[src/rtl/spi_pkg.sv]
// Shared definitions for the SPI slave block: default frame width,
// default synchronizer depth and the frame-level state encoding.
`timescale 1ns/1ps
package spi_pkg;

    localparam int unsigned SPI_DATA_W      = 8;
    localparam int unsigned SPI_SYNC_STAGES = 2;

    typedef enum logic {
        IDLE,
        ACTIVE
    } state_t;

endpackage

[src/rtl/spi_slave_if.sv]
// Bus bundle for the SPI slave: on-chip byte handshake plus the SPI pins.
//   i_tx_data  : byte to transmit, sampled at frame start / byte boundary
//   o_tx_done  : one-cycle pulse when a byte has been shifted out
//   o_rx_data  : last complete received byte
//   o_rx_done  : one-cycle pulse when o_rx_data was updated
//   i_spi_cs   : chip select, active low, asynchronous
//   i_spi_clk  : SPI clock, idle low, asynchronous
//   i_spi_mosi : master-out data
//   o_spi_miso : slave-out data
// The slave modport is used by spi_slave; the master modport by whatever
// drives the pins and consumes the bytes.
`timescale 1ns/1ps
interface spi_slave_if #(
    parameter int unsigned DATA_W = spi_pkg::SPI_DATA_W
) ();

    logic [DATA_W-1:0] i_tx_data;
    logic              o_tx_done;
    logic [DATA_W-1:0] o_rx_data;
    logic              o_rx_done;
    logic              i_spi_cs;
    logic              i_spi_clk;
    logic              i_spi_mosi;
    logic              o_spi_miso;

    modport slave (
        input  i_tx_data,
        output o_tx_done,
        output o_rx_data,
        output o_rx_done,
        input  i_spi_cs,
        input  i_spi_clk,
        input  i_spi_mosi,
        output o_spi_miso
    );

    modport master (
        output i_tx_data,
        input  o_tx_done,
        input  o_rx_data,
        input  o_rx_done,
        output i_spi_cs,
        output i_spi_clk,
        output i_spi_mosi,
        input  o_spi_miso
    );

endinterface

[src/rtl/spi_sync_edge.sv]
// Multi-flop synchronizer for one asynchronous bit with edge detection.
//   clk, rst : system clock, asynchronous active-high reset
//   din      : asynchronous input
//   sync     : synchronized value (registered)
//   rise_c   : sync went 0->1 this cycle (combinational)
//   fall_c   : sync went 1->0 this cycle (combinational)
`timescale 1ns/1ps
module spi_sync_edge #(
    parameter int unsigned SYNC_STAGES = 2,
    parameter logic        RST_VAL     = 1'b0
) (
    input  logic clk,
    input  logic rst,
    input  logic din,
    output logic sync,
    output logic rise_c,
    output logic fall_c
);

    logic [SYNC_STAGES-1:0] chain_q;
    logic                   prev_q;

    // Synchronizer chain plus one-cycle-delayed copy for edge detection
    always_ff @(posedge clk or posedge rst) begin
        if (rst) begin
            chain_q <= {SYNC_STAGES{RST_VAL}};
            prev_q  <= RST_VAL;
        end else begin
            chain_q <= {chain_q[SYNC_STAGES-2:0], din};
            prev_q  <= chain_q[SYNC_STAGES-1];
        end
    end

    assign sync   = chain_q[SYNC_STAGES-1];
    assign rise_c = chain_q[SYNC_STAGES-1] & ~prev_q;
    assign fall_c = ~chain_q[SYNC_STAGES-1] & prev_q;

endmodule

[src/rtl/spi_slave.sv]
// SPI mode-0 slave, MSB first, full duplex, oversampled in the i_clk domain.
//   i_clk : system clock (at least 8x SCLK)
//   i_rst : asynchronous active-high reset
//   bus   : spi_slave_if.slave (byte handshake + SPI pins)
// Received bytes appear on o_rx_data with an o_rx_done pulse; each shifted-out
// byte gives an o_tx_done pulse and reloads the next byte from i_tx_data.
`timescale 1ns/1ps
module spi_slave #(
    parameter int unsigned DATA_W      = spi_pkg::SPI_DATA_W,
    parameter int unsigned SYNC_STAGES = spi_pkg::SPI_SYNC_STAGES
) (
    input  logic           i_clk,
    input  logic           i_rst,
    spi_slave_if.slave     bus
);

    import spi_pkg::*;

    localparam int unsigned CNT_W = $clog2(DATA_W);

    logic cs_sync, cs_rise, cs_fall;
    logic sclk_sync, sclk_rise, sclk_fall;
    logic [SYNC_STAGES-1:0] mosi_q;
    logic mosi_sync;

    state_t            state_q, state_d;
    logic [CNT_W-1:0]  rx_cnt_q, rx_cnt_d;
    logic [CNT_W-1:0]  tx_cnt_q, tx_cnt_d;
    // Bits already received / still to send; the bit on MISO lives in miso_q
    logic [DATA_W-2:0] rx_shift_q, rx_shift_d;
    logic [DATA_W-2:0] tx_shift_q, tx_shift_d;
    logic [DATA_W-1:0] rx_data_q, rx_data_d;
    logic              rx_done_q, rx_done_d;
    logic              tx_done_q, tx_done_d;
    logic              miso_q, miso_d;
    logic [DATA_W-1:0] rx_next;

    // Chip select idles high, so its synchronizer resets to 1
    spi_sync_edge #(.SYNC_STAGES(SYNC_STAGES), .RST_VAL(1'b1)) u_cs_sync (
        .clk    (i_clk),
        .rst    (i_rst),
        .din    (bus.i_spi_cs),
        .sync   (cs_sync),
        .rise_c (cs_rise),
        .fall_c (cs_fall)
    );

    spi_sync_edge #(.SYNC_STAGES(SYNC_STAGES), .RST_VAL(1'b0)) u_sclk_sync (
        .clk    (i_clk),
        .rst    (i_rst),
        .din    (bus.i_spi_clk),
        .sync   (sclk_sync),
        .rise_c (sclk_rise),
        .fall_c (sclk_fall)
    );

    // MOSI needs only the level; same depth keeps it aligned with SCLK
    always_ff @(posedge i_clk or posedge i_rst) begin
        if (i_rst) mosi_q <= '0;
        else       mosi_q <= {mosi_q[SYNC_STAGES-2:0], bus.i_spi_mosi};
    end
    assign mosi_sync = mosi_q[SYNC_STAGES-1];

    logic unused_sclk_level;
    assign unused_sclk_level = sclk_sync;

    // State and datapath registers
    always_ff @(posedge i_clk or posedge i_rst) begin
        if (i_rst) begin
            state_q    <= IDLE;
            rx_cnt_q   <= '0;
            tx_cnt_q   <= '0;
            rx_shift_q <= '0;
            tx_shift_q <= '0;
            rx_data_q  <= '0;
            rx_done_q  <= 1'b0;
            tx_done_q  <= 1'b0;
            miso_q     <= 1'b0;
        end else begin
            state_q    <= state_d;
            rx_cnt_q   <= rx_cnt_d;
            tx_cnt_q   <= tx_cnt_d;
            rx_shift_q <= rx_shift_d;
            tx_shift_q <= tx_shift_d;
            rx_data_q  <= rx_data_d;
            rx_done_q  <= rx_done_d;
            tx_done_q  <= tx_done_d;
            miso_q     <= miso_d;
        end
    end

    // Next-state and datapath logic; cs_rise overrides any SCLK edge
    always_comb begin
        state_d    = state_q;
        rx_cnt_d   = rx_cnt_q;
        tx_cnt_d   = tx_cnt_q;
        rx_shift_d = rx_shift_q;
        tx_shift_d = tx_shift_q;
        rx_data_d  = rx_data_q;
        rx_done_d  = 1'b0;
        tx_done_d  = 1'b0;
        miso_d     = miso_q;
        rx_next    = {rx_shift_q, mosi_sync};

        if (cs_rise) begin
            state_d    = IDLE;
            rx_cnt_d   = '0;
            tx_cnt_d   = '0;
            rx_shift_d = '0;
            miso_d     = 1'b0;
        end else begin
            case (state_q)
                IDLE: begin
                    rx_cnt_d = '0;
                    tx_cnt_d = '0;
                    miso_d   = 1'b0;
                    if (cs_fall) begin
                        state_d    = ACTIVE;
                        rx_shift_d = '0;
                        tx_shift_d = bus.i_tx_data[DATA_W-2:0];
                        miso_d     = bus.i_tx_data[DATA_W-1];
                    end
                end
                ACTIVE: begin
                    if (sclk_rise && !cs_sync) begin
                        if (rx_cnt_q == CNT_W'(DATA_W - 1)) begin
                            rx_data_d  = rx_next;
                            rx_done_d  = 1'b1;
                            rx_cnt_d   = '0;
                            rx_shift_d = '0;
                        end else begin
                            rx_shift_d = rx_next[DATA_W-2:0];
                            rx_cnt_d   = rx_cnt_q + CNT_W'(1);
                        end
                    end
                    if (sclk_fall && !cs_sync) begin
                        if (tx_cnt_q == CNT_W'(DATA_W - 1)) begin
                            // Byte boundary: reload so the next byte can follow under the same CS
                            tx_done_d  = 1'b1;
                            tx_cnt_d   = '0;
                            tx_shift_d = bus.i_tx_data[DATA_W-2:0];
                            miso_d     = bus.i_tx_data[DATA_W-1];
                        end else begin
                            miso_d     = tx_shift_q[DATA_W-2];
                            tx_shift_d = {tx_shift_q[DATA_W-3:0], 1'b0};
                            tx_cnt_d   = tx_cnt_q + CNT_W'(1);
                        end
                    end
                end
                default: state_d = IDLE;
            endcase
        end
    end

    assign bus.o_rx_data  = rx_data_q;
    assign bus.o_rx_done  = rx_done_q;
    assign bus.o_tx_done  = tx_done_q;
    assign bus.o_spi_miso = miso_q;

endmodule

[src/flat_wrapper.sv]
// flat-port wrapper written by rule: the top's interface ports become plain ports
module spi_slave_flat import spi_pkg::*;
#(
    parameter int unsigned DATA_W      = spi_pkg::SPI_DATA_W,
    parameter int unsigned SYNC_STAGES = spi_pkg::SPI_SYNC_STAGES
)
  (i_clk, i_rst, bus_i_tx_data, bus_o_tx_done, bus_o_rx_data, bus_o_rx_done, bus_i_spi_cs, bus_i_spi_clk, bus_i_spi_mosi, bus_o_spi_miso);
  spi_slave_if #(.DATA_W(DATA_W)) bus_i ();
  input  logic i_clk;
  input  logic i_rst;
  input wire logic [$bits(bus_i.i_tx_data)-1:0] bus_i_tx_data;
  output wire logic [$bits(bus_i.o_tx_done)-1:0] bus_o_tx_done;
  output wire logic [$bits(bus_i.o_rx_data)-1:0] bus_o_rx_data;
  output wire logic [$bits(bus_i.o_rx_done)-1:0] bus_o_rx_done;
  input wire logic [$bits(bus_i.i_spi_cs)-1:0] bus_i_spi_cs;
  input wire logic [$bits(bus_i.i_spi_clk)-1:0] bus_i_spi_clk;
  input wire logic [$bits(bus_i.i_spi_mosi)-1:0] bus_i_spi_mosi;
  output wire logic [$bits(bus_i.o_spi_miso)-1:0] bus_o_spi_miso;
  assign bus_i.i_tx_data = bus_i_tx_data;
  assign bus_o_tx_done = bus_i.o_tx_done;
  assign bus_o_rx_data = bus_i.o_rx_data;
  assign bus_o_rx_done = bus_i.o_rx_done;
  assign bus_i.i_spi_cs = bus_i_spi_cs;
  assign bus_i.i_spi_clk = bus_i_spi_clk;
  assign bus_i.i_spi_mosi = bus_i_spi_mosi;
  assign bus_o_spi_miso = bus_i.o_spi_miso;
  spi_slave #(.DATA_W(DATA_W), .SYNC_STAGES(SYNC_STAGES)) u_core (.i_clk(i_clk), .i_rst(i_rst), .bus(bus_i));
endmodule
[config.mk]
export PLATFORM = asap7
export DESIGN_NAME = spi_slave_flat
export DESIGN_NICKNAME = d
export VERILOG_FILES = /design/src/rtl/spi_pkg.sv /design/src/rtl/spi_slave_if.sv /design/src/rtl/spi_sync_edge.sv /design/src/rtl/spi_slave.sv /design/src/flat_wrapper.sv
export SDC_FILE = /design/constraint.sdc
export NUM_CORES = 1
export LEC_CHECK = 0
export BUFFER_PORTS_ARGS = -buffer_cell BUFx2_ASAP7_75t_R
export CORE_ASPECT_RATIO = 0.5
export CORE_MARGIN = 1
export CORE_UTILIZATION = 60
export CORNER = WC
export DETAILED_ROUTE_END_ITERATION = 16
export PLACE_DENSITY = 0.82
export SLEW_MARGIN = 40
export SYNTH_ARGS = -nofsm -noshare
export SYNTH_HDL_FRONTEND = slang
export SYNTH_HIERARCHICAL = 1
export SYNTH_MINIMUM_KEEP_SIZE = 0
export SYNTH_SLANG_ARGS = --single-unit
[constraint.sdc]
# times in ps, capacitances in fF
create_clock -name i_clk -period 1015 [get_ports i_clk]
set_clock_uncertainty 10 [all_clocks]
set_input_delay 50.75 -clock i_clk [delete_from_list [all_inputs] [get_ports i_clk]]
set_output_delay 50.75 -clock i_clk [all_outputs]
set_load 3 [all_outputs]
==> results of run 1 <==
==> sequential cells by signal, indices dropped and copies added (netlist names) <==
| name | flops |
|---|---|
| u_core/bus.o_rx_data | 8 |
| u_core/rx_shift_q | 7 |
| u_core/tx_shift_q | 7 |
| u_core/rx_cnt_q | 3 |
| u_core/tx_cnt_q | 3 |
| u_core/mosi_q | 2 |
| u_core/u_cs_sync/chain_q | 2 |
| u_core/u_sclk_sync/chain_q | 2 |
| u_core/bus.o_rx_done | 1 |
| u_core/bus.o_spi_miso | 1 |
| u_core/bus.o_tx_done | 1 |
| u_core/state_q | 1 |
| u_core/u_cs_sync/prev_q | 1 |
| u_core/u_sclk_sync/prev_q | 1 |
==> cells in the mapped netlist (all sizes together) <==
cell	count	area [µm²]
OR3	4	0.350
AO21	4	0.350
OA21	7	0.714
NAND3	1	0.160
NAND2	9	0.787
AO31	1	0.233
BUF	4	0.437
NOR3	1	0.160
AOI22	6	0.875
OAI21	4	0.467
INV	26	1.25
TIEHI	3	0.131
AND2	13	1.25
OR4	3	0.306
NOR2	4	0.350
OR2	1	0.0875
XOR2	2	0.321
OAI22	7	1.02
AOI21	8	0.933
AND3	7	0.612
AO32	1	0.117
DFFASRHQN	40	15.2
AOI211	1	0.175
==> cell families (layout without fill, tap and decap cells) <==
kind of cell / count (synthesis) / in the layout / synth area share
AND/OR/NAND/NOR: 43 / 43 / 0.155
AO/OA/AOI/OAI: 39 / 39 / 0.186
flip-flops: 40 / 40 / 0.577
buffers and inverters: 30 / 72 / 0.0644
XOR/XNOR: 2 / 2 / 0.0122
other: 3 / 40 / 0.00500
==> critical path, cell delays in order, from the launching register on <==
cell,delay (ps)
DFFASRHQNx1,113
INVx4,34
AND2x4,41
NOR2x1,43
AO32x1,86
OA21x2,41
AOI22x1,23
==> stage by stage <==
step	utilization	hold slack (ps)
after detailed placement	0.707	47.7
after CTS	0.748	3.20
after global routing	0.749	0.130
after global placement	0.707	47.5
final	0.749	5.38
after floorplan	-	21.9
==> final cells by class <==
type / instances / area [µm²]
multi-input cells: 84 / 9.27
flip-flops and latches: 40 / 15.2
tie cells: 40 / 1.75
inverters: 26 / 1.28
fillers: 213 / 10.7
well taps: 34 / 0.991
clock buffers: 7 / 0.642
repair buffers: 39 / 2.84
==> how the worst max path moves through the flow <==
| stage | cells past startpoint | slack (ps) | endpoint | start |
|---|---|---|---|---|
| 2_1_floorplan | 7 | 639 | u_core/bus.o_rx_data[1]$_DFFE_PP0P_ | u_core/u_cs_sync/chain_q[1]$_DFF_PP1_ |
| 5_1_grt | 6 | 574 | u_core/bus.o_rx_data[6]$_DFFE_PP0P_ | u_core/u_cs_sync/chain_q[1]$_DFF_PP1_ |
| 4_1_cts | 6 | 589 | u_core/bus.o_rx_data[0]$_DFFE_PP0P_ | u_core/u_cs_sync/chain_q[1]$_DFF_PP1_ |
| 6_report | 6 | 588 | u_core/tx_shift_q[2]$_DFFE_PP0P_ | u_core/u_cs_sync/chain_q[1]$_DFF_PP1_ |
| 3_3_place_gp | 6 | 602 | u_core/bus.o_rx_data[0]$_DFFE_PP0P_ | u_core/u_cs_sync/chain_q[1]$_DFF_PP1_ |
| 3_5_place_dp | 6 | 595 | u_core/bus.o_rx_data[0]$_DFFE_PP0P_ | u_core/u_cs_sync/chain_q[1]$_DFF_PP1_ |
==> routing by layer <==
metal  GRT usage  up-vias
M7             0        -
M6             0        0
M5        0.0178        0
M4        0.0352       16
M3         0.147       87
M2         0.154      933
M1             -      629
==> power by group <==
part / switching [µW] / internal, µW
clock: 11.3 / 7.92
combinational: 6.75 / 4.75
sequential: 2.34 / 28.7
total: 20.4 / 41.4
==> impl_metrics.tcl, run 1 <==
set metrics [dict create \
    drt-initial-drc-count 47 \
    io_pins 24 \
    tritoncts "built" \
    grt_pass1_vias 1554 \
    hold_buffers 15 \
    total_power_uw 62.1 \
    worst_slew_pin_slew_ps 182 \
    holdCritStartpoint "bus_i_spi_mosi" \
    cts_buffer_depth 2 \
    synth_area_um2 26.3 \
    routed.top_layer "M5" \
    die_x_um 11.4 \
    layout.cells.non_filler 270 \
    vias 1665 \
    report.final.slew_viol_count 0 \
    rsz0062_at_grt "false" \
    seq_area_frac_synth 0.577 \
    ys_types 28 \
    worst_setup_path_start_kind "flop" \
    layout-drive-gt1-share 0.314 \
    rows 17 \
    firstDrtPassIters 2 \
    period_needed_ps 427 \
    ctsResizeCount 0 \
    worstPathArrival_ps 463 \
    drc 0 \
    dpl.hpwl_um 277 \
    holdPathStages 3 \
    hold_violations 0 \
    max_cap_viol_count 0 \
    diodes 0 \
    numCtsBuffers 5 \
    setup_ws_ps 588 \
    place_area_um2 30.1 \
    final_common_cell "BUFx2" \
    peakVddDrop_mv 0.780 \
    ant_nets 0 \
    wire_per_inst_um 1.49 \
    layout_common_cells "BUFx2 (45), DFFASRHQNx1 (40), TIEHIx1 (40), INVx1 (22), AND2x2 (11)" \
    root_buffer "BUFx2" \
    initial_core_util 0.616 \
    r2r_cells 6 \
    portBuffers 23 \
    routed-wl-m4_um 40 \
    r2r-start "u_core/u_cs_sync/chain_q[1]$_DFF_PP1_" \
    cp.required_ps 1051 \
    fin_area_um2 31.9 \
    totalWireLength_um 403 \
    layout-area-overhead-vs-synth_pct 21.7 \
    rrSetupSlack_ps 588 \
    grt_overflow 0 \
    die_area_um2 75.8 \
    yosysWarnings 35 \
    critPathKind "flop to flop" \
    fmax_mhz 2340 \
    die_height_um 6.68 \
    hold_class "primary input to flop" \
    clkTransAtPathRegs_ps 53 \
    grt_util_all_layers 0.0719 \
    dpl.cell_count 247 \
    fin_setup_tns_ps 0 \
    status "finished clean" \
    fin_crit_sh 0.421 \
    powerDensity_nw_per_um2 1940 \
    p_leak_uw 0.293 \
    place_ws_ps 595 \
    grt_max_degree 35 \
    viasPerCell 6.17 \
    worstSetupEndpointType "flop" \
    reg2reg_to "u_core/tx_shift_q[2]$_DFFE_PP0P_" \
    clk_latency_ps 79 \
    final_nets 249 \
    max-slew-margin-rel 0.432 \
    wl_m3_um 206 \
    core_um2 42.6 \
    place_congestion 0.519 \
    cp_max_fo 11 \
    wl_m2_um 148 \
    finalSetupViolCount 0 \
    htree_levels 2 \
    grt_pass1_wl_um 675 \
    synthCells 157 \
    ys_seq_elements 40 \
    postCtsSetupBuffers 0 \
    clock-sinks 40 \
    syn_area_per_cell_um2 0.167 \
    worstHoldEndpoint "u_core/mosi_q[0]$_DFF_PP0_" \
]
Power figures use the tool's default switching activity.
==> run 2, diff against run 1 <==
Settings changed: ABC_AREA from default to 1, CORE_UTILIZATION 60 to 59, PLACE_DENSITY 0.82 to 0.8.
Clock period 1015 ps to 450 ps, I/O delays scaled along.
==> impl_metrics.tcl, run 2 <==
set metrics [dict create \
    yosys-top-cells-count "OAI21x1 (46), INVx1 (42), DFFASRHQNx1 (40)" \
    viasPerCell 5.81 \
    r2r-start "u_core/u_cs_sync/prev_q$_DFF_PP1_" \
    numCtsBuffers 5 \
    die_height_um 7.08 \
    reg2reg_to "u_core/rx_shift_q[5]$_DFFE_PP0P_" \
    p_leak_uw 0.349 \
    yosys_most_used_dff "DFFASRHQNx1" \
    path_cells "INVx2, NOR2x1, NOR2x1, OAI21x1, INVx2, OAI21x1, OAI21x1" \
    hold_buffers 29 \
    grt_pass1_vias 1851 \
    place_congestion 0.525 \
    vias 1968 \
    grt_max_degree 35 \
    setup_ws_ps 16.5 \
    grt_pass1_wl_um 815 \
    seq_area_frac_synth 0.499 \
    initial_core_util 0.620 \
    drc 0 \
    final_common_cell "BUFx2" \
    hold_class "primary input to flop" \
    holdCritStartpoint "bus_i_spi_clk" \
    rrSetupSlack_ps 16 \
    synth-async-reset-ratio 1.00 \
    fin_crit_sh 0.963 \
    tritoncts "built" \
    dpl.hpwl_um 319 \
    clock-sinks 40 \
    max_cap_viol_count 0 \
    peakVddDrop_mv 1.81 \
    worstHoldEndpoint "u_core/u_sclk_sync/chain_q[0]$_DFF_PP0_" \
    rsz0062_at_grt "false" \
    fin_setup_tns_ps 0 \
    ys_seq_elements 40 \
    core_um2 49.1 \
    wire_per_inst_um 1.28 \
    layout_common_cells "BUFx2 (63), OAI21x1 (46), INVx1 (41), DFFASRHQNx1 (40), TIEHIx1 (40)" \
    slowest_stage "DFFASRHQNx1" \
    slowest_delay_ps 122 \
    cts_buffer_depth 2 \
    clk_latency_ps 81 \
    layout-drive-gt1-share 0.290 \
    yosysWarnings 35 \
    synth_most_common_cell "OAI21x1" \
    ys_types 22 \
    layout-area-overhead-vs-synth_pct 23.5 \
    critPathBufInv 2 \
    report.final.slew_viol_count 0 \
    htree_levels 2 \
    largest_reg_flops 8 \
    grt_util_all_layers 0.0727 \
    dpl.cell_count 301 \
    status "finished clean" \
    worst_path_most_repeated_cell "OAI21x1" \
    period_needed_ps 434 \
    place_ws_ps 30.3 \
    synth_top_area_share 0.499 \
    clkTransAtPathRegs_ps 55 \
    fillers 251 \
    drt-initial-drc-count 19 \
    postCtsSetupBuffers 0 \
    totalWireLength_um 435 \
    worst_setup_path_start_kind "flop" \
    ctsResizeCount 0 \
    die_area_um2 86.0 \
    cp_top_family "flip-flops" \
    hold_violations 0 \
    synth_top_area_cell "DFFASRHQNx1" \
    critPathKind "flop to flop" \
    synth_area_um2 30.4 \
    fmax_mhz 2310 \
    worstPathArrival_ps 470 \
    place_area_um2 34.7 \
    cp.required_ps 486 \
    synth.area.top_cells "DFFASRHQNx1 (50%), OAI21x1 (18%), INVx1 (6.0%), NAND2x1 (4.3%), NOR2x1 (4.0%)" \
    io_pins 24 \
    synthCells 204 \
    holdPathStages 4 \
    max-slew-margin-rel 0.511 \
    fin_area_um2 37.6 \
    root_buffer "BUFx2" \
    worst_slew_pin_slew_ps 157 \
    r2r_cells 7 \
    rows 18 \
    postLayoutCoreUtil 0.766 \
    portBuffers 23 \
    powerDensity_nw_per_um2 4380 \
    worstSetupEndpointType "flop" \
    syn_area_per_cell_um2 0.149 \
    firstDrtPassIters 3 \
    cp_max_fo 8 \
    grt_overflow 0 \
    final_nets 315 \
    finalSetupViolCount 0 \
    die_x_um 12.2 \
    ant_nets 0 \
    layout.cells.non_filler 339 \
    diodes 0 \
]
==> run 2: cell count changes after synthesis, sizes merged, moves of 9 or more <==
cell / delta
INV: +23
NAND2: +9
OAI21: +42
NOR2: +15
AND2: -10
==> run 2: worst register-to-register path: stages, from the launching register on <==
cell and delay, ps:
DFFASRHQNx1 122, INVx2 20, NOR2x1 36, NOR2x1 53, OAI21x1 59, INVx2 56, OAI21x1 29, OAI21x1 17
==> run 2: cell families after synthesis <==
group / Yosys count / share of synthesized area
buffers and inverters: 52 / 0.0911
other: 3 / 0.00431
XOR/XNOR: 2 / 0.0105
AO/OA/AOI/OAI: 59 / 0.225
AND/OR/NAND/NOR: 48 / 0.170
flip-flops: 40 / 0.499
==> run 2: area by class of cell <==
type / count / area [µm²] / share of cell area
inverters: 49 / 2.39 / 0.0636
well taps: 36 / 1.05 / 0.0279
tie cells: 40 / 1.75 / 0.0466
multi-input cells: 109 / 12.3 / 0.329
flip-flops and latches: 40 / 15.2 / 0.404
clock buffers: 7 / 0.642 / 0.0171
repair buffers: 57 / 4.16 / 0.111
clock inverters: 1 / 0.0729 / 0.00194
==> run 2: worst max-delay path by stage <==
stage	end	cells past startpoint	startpoint	slack (ps)
6_report	u_core/rx_shift_q[5]$_DFFE_PP0P_	7	u_core/u_cs_sync/prev_q$_DFF_PP1_	16
5_1_grt	u_core/rx_shift_q[5]$_DFFE_PP0P_	7	u_core/u_cs_sync/prev_q$_DFF_PP1_	2
4_1_cts	u_core/rx_shift_q[5]$_DFFE_PP0P_	7	u_core/u_cs_sync/prev_q$_DFF_PP1_	22
3_5_place_dp	u_core/bus.o_rx_data[2]$_DFFE_PP0P_	7	u_core/u_cs_sync/prev_q$_DFF_PP1_	30
3_3_place_gp	u_core/rx_shift_q[4]$_DFFE_PP0P_	5	u_core/u_cs_sync/chain_q[1]$_DFF_PP1_	37
2_1_floorplan	u_core/bus.o_rx_data[0]$_DFFE_PP0P_	6	u_core/u_cs_sync/chain_q[1]$_DFF_PP1_	44
==> run 2: power breakdown <==
part / switching [µW] / internal (µW)
logic: 30.6 / 16.9
clock network: 26.5 / 18.6
registers: 4.88 / 66.7
==> run 2: through the flow <==
stage          hold slack, ps  power, µW
6_report                 3.79        164
5_1_grt                  1.45        171
4_1_cts                 0.127        165
3_5_place_dp             19.4        118
3_3_place_gp             19.2        117
2_1_floorplan           -6.36        111
==> run 2: metal layers <==
metal  GRT usage  routed length [µm]
M2         0.164                 173
M3         0.148                 215
M4        0.0263                  36
M5        0.0176                   9
M6             0                   0
M7             0                   0
